**src/rtl/fetch_decode_queue.sv**
```systemverilog
// fetch_decode_queue
//   Instruction queue between Fetch and Decode. Fetch pushes {inst, pc}
//   pairs and Decode pops them with a valid/ready handshake. The queue
//   absorbs Decode stalls, and a flush (taken-branch redirect) discards
//   every queued word.
//
// Ports
//   clk, rst_n            clock; asynchronous active-low reset
//   flush                 redirect pulse; has priority over push and pop
//   in_valid/in_inst/in_pc/in_ready     Fetch side (push = in_valid & in_ready)
//   out_valid/out_inst/out_pc/out_pc4/out_ready  Decode side (pop = out_valid & out_ready)
//   count                 number of valid entries, 0..DEPTH
module fetch_decode_queue #(
    parameter int          DEPTH = 4,
    parameter int          AW    = 2,
    parameter logic [31:0] NOP   = 32'h00000000
) (
    input  logic          clk,
    input  logic          rst_n,
    input  logic          flush,
    input  logic          in_valid,
    input  logic [31:0]   in_inst,
    input  logic [31:0]   in_pc,
    output logic          in_ready,
    output logic          out_valid,
    output logic [31:0]   out_inst,
    output logic [31:0]   out_pc,
    output logic [31:0]   out_pc4,
    input  logic          out_ready,
    output logic [AW:0]   count
);

    typedef struct packed {
        logic [31:0] inst;
        logic [31:0] pc;
    } entry_t;

    localparam logic [AW:0] FULL = (AW+1)'(DEPTH);

    entry_t        mem_q [DEPTH];
    logic [AW-1:0] rd_ptr_q, rd_ptr_d;
    logic [AW-1:0] wr_ptr_q, wr_ptr_d;
    logic [AW:0]   count_q,  count_d;
    logic          push, pop;

    // in_ready comes only from registered count, so a full queue refuses a
    // push even when Decode pops in the same cycle.
    assign in_ready  = (count_q != FULL);
    assign out_valid = (count_q != '0);
    assign count     = count_q;

    // A flush discards any same-cycle push and pop.
    assign push = in_valid & in_ready & ~flush;
    assign pop  = out_valid & out_ready & ~flush;

    // First-word fall-through: head is read straight from storage.
    always_comb begin
        out_inst = NOP;
        out_pc   = '0;
        out_pc4  = '0;
        if (out_valid) begin
            out_inst = mem_q[rd_ptr_q].inst;
            out_pc   = mem_q[rd_ptr_q].pc;
            out_pc4  = mem_q[rd_ptr_q].pc + 32'd4;
        end
    end

    always_comb begin
        rd_ptr_d = rd_ptr_q;
        wr_ptr_d = wr_ptr_q;
        count_d  = count_q;
        if (flush) begin
            rd_ptr_d = wr_ptr_q;
            count_d  = '0;
        end else begin
            // Pointers wrap naturally because DEPTH == 2**AW.
            if (push) wr_ptr_d = wr_ptr_q + 1'b1;
            if (pop)  rd_ptr_d = rd_ptr_q + 1'b1;
            case ({push, pop})
                2'b10:   count_d = count_q + 1'b1;
                2'b01:   count_d = count_q - 1'b1;
                default: count_d = count_q;
            endcase
        end
    end

    always_ff @(posedge clk or negedge rst_n) begin
        if (!rst_n) begin
            rd_ptr_q <= '0;
            wr_ptr_q <= '0;
            count_q  <= '0;
        end else begin
            rd_ptr_q <= rd_ptr_d;
            wr_ptr_q <= wr_ptr_d;
            count_q  <= count_d;
        end
    end

    // Storage needs no reset; count gates every read.
    always_ff @(posedge clk) begin
        if (push) mem_q[wr_ptr_q] <= '{inst: in_inst, pc: in_pc};
    end

endmodule

```
**config.mk**
```make
export PLATFORM = asap7
export DESIGN_NAME = fetch_decode_queue
export DESIGN_NICKNAME = d
export VERILOG_FILES = /design/src/rtl/fetch_decode_queue.sv
export SDC_FILE = /design/constraint.sdc
export NUM_CORES = 1
export LEC_CHECK = 0
export BUFFER_PORTS_ARGS = -buffer_cell BUFx2_ASAP7_75t_R
export CORE_ASPECT_RATIO = 1.2
export CORE_MARGIN = 1.5
export CORE_UTILIZATION = 53
export CORNER = TC
export DETAILED_ROUTE_END_ITERATION = 6
export PLACE_DENSITY_LB_ADDON = 0.2
export SLEW_MARGIN = 20
export SYNTH_ARGS = -nofsm -noshare
export SYNTH_HDL_FRONTEND = slang
export SYNTH_SLANG_ARGS = --single-unit
```
**constraint.sdc**
```tcl
# times in ps, capacitances in fF
create_clock -name clk -period 517 [get_ports clk]
set_clock_uncertainty 20 [all_clocks]
set_input_delay 155.1 -clock clk [delete_from_list [all_inputs] [get_ports clk]]
set_output_delay 155.1 -clock clk [all_outputs]
set_load 1 [all_outputs]
```
==> results list, run 1 <==
- Total power draw: 3600 uW
- Summed over all cells, the static leakage comes to 0.187 uW.
- A synthesized cell averages 0.125 um2.
* Number of global-route vias before repair: 11,840
* Synth top area share: 0.398
- CTS tree: built
- Largest net degree at the start of global routing: 130
* Classification of the worst setup path: reg2out
- The floorplan step set the die height to 23.6 um.
- Slack of the critical path: -131 ps
- Final hold slack: 24.6 ps
- Beginning of the worst register-to-register path: count[1]
- Slowest Stage Delay on Critical Path: 60 ps
- Io pins: 170
- Walking the worst path, the cells encountered are BUFx6f -> BUFx6f -> NAND2x1 -> OA211x2 -> OA222x2 -> AND5x2 -> AND4x1 -> AND4x1 -> OA211x2 -> BUFx2.
* Count of fill cells added during filler insertion: 1,910
- Antenna cell count: 0
- Summing over every cut layer, the via total after detailed routing is 12,914.
- Via/cell ratio: 6.93
- Final core occ: 0.632
- Number of nets in the final layout: 1,757
- Layout area overhead: 16.7%
- The share of the Yosys chip area taken by registers is 0.412.
* Category of the worst setup path capture point: output port
* Starting utilization of the core area: 0.541
- Across the VDD grid, the largest voltage drop is 3.91 mV.
- Worst-case clock buffer depth: 3
- Counting cells, the worst reg-to-reg path comes to 7.
- Once detail routing completed, the nets flagged for antenna violations numbered 0.
- In this run the clock root is driven by a BUFx4_ASAP7_75t_R.
- Based on the critical path, the design can be clocked at up to 1540 MHz.
- Total gr overflow: 0
* Number of CTS-inserted buffers: 31
* Worst-case headroom to the max-slew limit: 0.356
* Number of distinct library cells after synthesis: 39
- For this design, the slowest cell found on the critical path is DFFASRHQNx1_ASAP7_75t_R.
- Drt first-iter violations: 196
- First-pass GRT wire length: 5.82 mm
* Number of levels in the clock H-tree: 1
- Synthesis warning total: 1
* Capturing point of the worst reg2reg path: mem_q[3][63]
- Type of origin of the critical path: register
- Yosys reg bits: 263
* Endpoint of the worst setup timing path: out_pc4[29]
* Width of the die: 20.2 um
- Number of max-capacitance violations reported: 0
* Actual slew at the worst max-slew pin: 206 ps
- The number of failing hold endpoints at the final stage was 0.
- Core outline area: 347 um2
* Beginning of the critical path: rd_ptr_q[0]
- Post-Syn Area: 188 um2
* Required time worst endpoint: 342 ps
- Clock-pin slew on the worst setup and hold paths: 16 ps
- Final instance area: 219 um2
* Worst min-delay path category: in2async
- In the layout the commonest cells are 267 x NOR2x1_ASAP7_75t_R, 265 x AO21x1_ASAP7_75t_R, 256 x DFFHQNx1_ASAP7_75t_R.
* Setup repair after global routing missed its margin: true
- CP Data Arrival Time: 473 ps
- Number of optimization iterations in the first detailed-route pass: 4
* CP Max Fanout: 24
* Clk sink count: 263
* Instance count of the mapped netlist: 1,504
* Setup WS pre-CTS: -24.7 ps
- Number of hold buffers added after CTS: 0
- DPL Wire Length: 2.53 mm
- In this run the cell area measured after placement is 203 um2.
* Leading post-synthesis cells by cell area: DFFHQNx1_ASAP7_75t_R 40%, AO21x1_ASAP7_75t_R 13%, NOR2x1_ASAP7_75t_R 13%, OA211x2_ASAP7_75t_R 8.0%, NAND2x1_ASAP7_75t_R 5.9%
- DRC violations left: 0
* Total of buffers placed on input and output ports: 169
* Cell Rows: 75
- Setup slack on the worst reg-to-reg path comes out at 124 ps.
* GRT Overall Usage: 0.0911
* Yosys top cell by area: DFFHQNx1_ASAP7_75t_R
- Final clock period utilization by the worst path: 1.25
* Setup Viol. Count Final: 90
- Leading cell type in the layout, fill and taps excluded: NOR2x1_ASAP7_75t_R
- The total count of max-transition violations in the final report was 0.
- The final reports fail on negative setup slack.
- Total routed wirelength: 3.83 mm
- The congestion estimate from routability-driven global placement came to 0.563.
- Die area: 476 um2
- After layout, the minimum clock period comes to 648 ps.
- Clock latency on the worst-skew pair, taken at its later pin, is 104 ps.
* Fraction of layout instances using a drive strength above 1: 0.369
- Dividing the detail-routed wire length by the instance count gives 2.05 um.
- The run finished, with violations left.
- In this run the power density over the cells is 16,400 nW/um2.
-- timing repair --
action                     in CTS  in global routing
hold endpoints to repair        0                  0
setup endpoints to repair      96                 96
pin swaps                      31                  4
resized for setup              61                 42
setup buffers                   1                  3
cloned                          0                 13
-- worst max-delay path: cells and delay by family (launching register included) --
family,cells,cell delay (ps)
simple gates,4,126
compound gates,3,99
buf+inv,3,77
flops,1,60
-- power by group --
part	internal [uW]	total [uW]	switching, uW	leakage (uW)
registers	1170	1420	254	0.0600
clock network	295	515	219	0.0112
logic	945	1660	712	0.116
total	2410	3600	1190	0.187
-- stage by stage --
| stage | cells | TNS, ps |
|---|---|---|
| final | 1863 | -6080 |
| after global routing | 1863 | -7350 |
| after CTS | 1846 | -5149 |
| after detailed placement | 1787 | -209 |
| after global placement | 1787 | -185 |
| after floorplan | 1510 | -2.31 |
-- state kept, by name (all words and copies together), names as in the netlist --
signal,cells
count,3
wr_ptr_q,2
mem_q,256
rd_ptr_q,2
-- cell families (layout without fill, tap and decap cells) --
family,after synthesis,count (layout),share of synthesized area
XOR/XNOR,7,7,0.00599
flip-flops,263,263,0.412
other,1,7,0.000233
buffers and inverters,245,448,0.0819
AND/OR/NAND/NOR,517,517,0.245
AO/OA/AOI/OAI,471,471,0.254
-- final cells by class --
type | instances | area [um2] | area share
multi-input cells | 995 | 97.4 | 0.445
repair buffers | 256 | 24.8 | 0.113
inverters | 133 | 5.95 | 0.0272
tie cells | 7 | 0.306 | 0.00140
clock buffers | 55 | 8.18 | 0.0374
well taps | 150 | 4.37 | 0.0200
repair inverters | 1 | 0.0437 | 0.000200
flip-flops and latches | 263 | 77.3 | 0.353
clock inverters | 3 | 0.496 | 0.00226
-- Yosys cell counts (all sizes together) --
| cell | number |
|---|---|
| AOI211 | 4 |
| OA211 | 128 |
| NOR3 | 2 |
| AND2 | 46 |
| OR3 | 5 |
| AOI21 | 3 |
| AND4 | 13 |
| AND3 | 22 |
| XNOR2 | 5 |
| AND5 | 2 |
| AOI221 | 1 |
| OAI21 | 13 |
| NAND3 | 1 |
| BUF | 112 |
| OA22 | 1 |
| NOR2 | 269 |
| XOR2 | 2 |
| OR4 | 1 |
| AO211 | 4 |
| OA222 | 6 |
| AO21 | 269 |
| TIEHI | 1 |
| OA21 | 40 |
| INV | 133 |
| AOI22 | 1 |
| OR2 | 30 |
| AO32 | 1 |
| DFFASRHQN | 7 |
| NAND2 | 126 |
| DFFHQN | 256 |
-- per-layer routing --
metal  GRT usage  routed length [um]
M3         0.182                1790
M4        0.0263                 350
M5        0.0279                 156
M7             0                   0
M2         0.209                1530
M6             0                   0
-- worst min-delay path by stage --
stage	slack [ps]	start	to	cells after the start
after CTS	21	rst_n	count[0]	1
after floorplan	46	wr_ptr_q[0]	rd_ptr_q[0]	1
after global routing	15	rst_n	count[0]	1
after detailed placement	50	mem_q[1][13]	mem_q[1][13]	2
after global placement	50	wr_ptr_q[0]	rd_ptr_q[0]	1
final	25	rst_n	count[0]	1
No activity file was read; power rests on OpenSTA's default activity.
==> inputs of run 2 (changes only) <==
BUFFER_PORTS_ARGS = unset   (was -buffer_cell BUFx2_ASAP7_75t_R)
CORE_UTILIZATION = 57   (was 53)
DONT_BUFFER_PORTS = 1   (was unset)
==> results list, run 2 (synthesized netlist as in run 1, its figures left out) <==
- The number of clock buffers inserted by TritonCTS is 31 (unchanged).
- The count of TritonRoute iterations in the first routing pass came to 4 (unchanged).
- Final RePlAce weighted congestion: 0.545 (was 0.563)
- Slowest Stage Delay on Critical Path: 72 ps (was 60 ps)
- The boundary pin count is 170 (unchanged).
- Final clock period utilization by the worst path: 1.23 (was 1.25)
* Core outline area: 326 um2 (was 347 um2)
- Status: finished, violations left (unchanged).
- The die area was 447 um2 (was 476 um2).
- Number of global-route vias before repair: 11,116 (was 11,840)
* Power share of the sequential group: 0.411 (was 0.396)
- The maximum root-to-sink buffer count is 3 (unchanged).
- The total count of max-transition violations in the final report is 0 (unchanged).
- The number of nets in the layout was 1,602 (was 1,757).
* Actual slew at the worst max-slew pin: 207 ps (was 206 ps)
- CP Max Fanout: 8 (was 24)
* Pwr per Cell Area: 16,700 nW/um2 (was 16,400 nW/um2)
* Category of the worst setup path capture point: output port (unchanged)
- The M3 track utilization from global routing was 0.199 (was 0.182).
* Largest net degree at the start of global routing: 109 (was 130)
- The global-route M4 utilization came to 0.0402 (was 0.0263).
- Clock Latency Late Sink: 105 ps (was 104 ps)
- The switching share of power is 0.330 (about the same).
- First-pass GRT wire length: 5.74 mm (was 5.82 mm)
* FF-to-FF setup slack: 99 ps (was 124 ps)
- The setup TNS came to -3524 ps (was -6080 ps).
* DPL Wire Length: 2.47 mm (was 2.53 mm)
- Comb power frac: 0.457 (was 0.461)
* Critical path's most frequent cell: OA211x2_ASAP7_75t_R
* Vert. Die Dim: 22.9 um (was 23.6 um)
- The x dimension of the die was 19.6 um (was 20.2 um).
- Top library cells by usage in the layout, fill and taps aside: 266 x NOR2x1_ASAP7_75t_R, 263 x AO21x1_ASAP7_75t_R, 256 x DFFHQNx1_ASAP7_75t_R (was 267 x NOR2x1_ASAP7_75t_R, 265 x AO21x1_ASAP7_75t_R, 256 x DFFHQNx1_ASAP7_75t_R).
- The worst setup path category was reg2out (unchanged).
- The maximum frequency from static timing analysis came to 1580 MHz (was 1540 MHz).
- Routed via count: 12,232 (was 12,914)
- Critical path, cell by cell: BUFx6f -> BUFx12f -> NAND2x2 -> OA211x2 -> OA222x2 -> AND4x2 -> AND2x4 -> AND4x1 -> OA211x2 (was BUFx6f -> BUFx6f -> NAND2x1 -> OA211x2 -> OA222x2 -> AND5x2 -> AND4x1 -> AND4x1 -> OA211x2 -> BUFx2).
- Setup repair after global routing missed its margin: true (unchanged).
- The kind of launch point of the worst setup path is a register (unchanged).
- The worst hold path class is in2async (unchanged).
* Number of levels in the clock H-tree: 1 (unchanged)
* Total gr overflow: 0 (unchanged)
- The leading cell type in the layout, fill and taps excluded is NOR2x1_ASAP7_75t_R (unchanged).
* Power spent charging and discharging nets: 1130 uW (was 1190 uW)
- Drt first-iter violations: 303 (was 196)
- Antenna cell count: 0 (unchanged)
* Slack of the critical path: -118 ps (was -131 ps)
* Total of buffers placed on input and output ports: 0 (was 169)
* CP Data Arrival Time: 459 ps (was 473 ps)
* Cell with the biggest individual delay on the critical path: DFFASRHQNx1_ASAP7_75t_R (unchanged)
- The worst slack after detailed placement came to -13.0 ps (was -24.7 ps).
- The number of flip-flops under the largest register name was 256 (unchanged).
- GRT Overall Usage: 0.0970 (was 0.0911)
* Clock-pin slew on the worst setup and hold paths: 17 ps (was 16 ps)
- Violated checks: negative setup slack (unchanged)
- Global-route M2 utilization: 0.205 (was 0.209)
* Number of hold-slack violations in the final timing report: 0 (unchanged)
* Worst-case headroom to the max-slew limit: 0.353 (was 0.356)
- Final hold slack: 19.0 ps (was 24.6 ps)
* Design internal power: 2300 uW (was 2410 uW)
- Static leakage power: 0.173 uW (was 0.187 uW)
* ANT nets after route: 0 (unchanged)
- The required time reported for the critical path endpoint is 342 ps (about the same).
- Final instance area: 206 um2 (was 219 um2)
- Total placed cells including tap cells: 1,620 (was 1,787)
- Fraction of layout instances using a drive strength above 1: 0.289 (was 0.369)
* Cell Rows: 73 (was 75)
* Top register by number of flip-flops: mem_q (unchanged)
- The post-route minimum period is 635 ps (was 648 ps).
- The final cell count without fillers was 1,697 (was 1,863).
- The TritonCTS clock tree was built (unchanged).
* Post-detailed-route wirelength per cell: 2.20 um (was 2.05 um)
- Fraction of power consumed by the clock network: 0.132 (was 0.143)
- Setup Viol. Count Final: 74 (was 90)
* Maximum VDD drop: 7.05 mV (was 3.91 mV)
- The max-capacitance violation count is 0 (unchanged).
* Most used routing layer: M2 (unchanged)
- Total routed wirelength: 3.74 mm (was 3.83 mm)
- The sink count of the clock tree came to 263 (unchanged).
- The clock root buffer is BUFx4_ASAP7_75t_R (unchanged).
- Layout area overhead: 9.70% (was 16.7%)
- Starting utilization of the core area: 0.576 (was 0.541)
- DRC violations left: 0 (unchanged)
- The cell area after placement came to 191 um2 (was 203 um2).
* Via/cell ratio: 7.21 (was 6.93)
==> run 2: cell count changes in the layout (fill, tap and decap cells not counted), sizes merged <==
cell     change
BUF        -161
CKINVDC      -1
==> run 2: cell type report <==
cell class              instances  area (um2)
clock buffers                  48        6.93
clock inverters                 3       0.219
fillers                      1726         120
inverters                     133        5.90
multi-input cells             995        96.8
flip-flops and latches        263        77.3
well taps                     146        4.26
tie cells                       7       0.306
repair buffers                102        14.0
==> run 2: repair_timing <==
| action | 4_1_cts | 5_1_grt |
|---|---|---|
| setup buffers | 7 | 6 |
| resized for setup | 40 | 42 |
| hold buffers | 1 | 1 |
| gates cloned | 8 | 4 |
| endpoints found under the setup margin | 91 | 96 |
| endpoints found under the hold margin | 3 | 4 |
| pin swaps | 19 | 18 |
==> run 2: worst max-delay path: cells and delay by family, from the launching register on <==
kind            cells  cell delay, ps
buf+inv             2              57
compound gates      3             104
simple gates        4             117
flops               1              72
==> run 2: per-layer routing <==
layer / up-vias / routed length, um / share of wire
M7: - / 0 / 0
M6: 0 / 0 / 0
M5: 0 / 164 / 0.044
M4: 135 / 376 / 0.10
M3: 544 / 1770 / 0.47
M2: 6526 / 1420 / 0.38
M1: 5027 / - / -
==> run 2: power groups by stage <==
stage / registers, uW / clock network [uW] / logic (uW)
6_report: 1410 / 454 / 1570
5_1_grt: 1430 / 480 / 1640
4_1_cts: 1410 / 460 / 1520
3_5_place_dp: 1430 / 0 / 1440
3_3_place_gp: 1430 / 0 / 1430
2_1_floorplan: 1410 / 0 / 1290
==> run 2: worst paths after layout <==
path / start / endpoint / cells after the start
min in group clk: flush / count[2] / 1
min reg2reg: wr_ptr_q[0] / rd_ptr_q[0] / 1
min: rst_n / count[0] / 1
max in group asynchronous: rst_n / rd_ptr_q[0] / 1
max reg2reg: count[1] / mem_q[0][41] / 7
max: rd_ptr_q[0] / out_pc4[22] / 9
==> run 2: per-stage QoR <==
step	power (uW)	util
6_report	3430	0.632
5_1_grt	3550	0.632
4_1_cts	3390	0.622
3_5_place_dp	2870	0.587
3_3_place_gp	2860	0.587
2_1_floorplan	2700	-
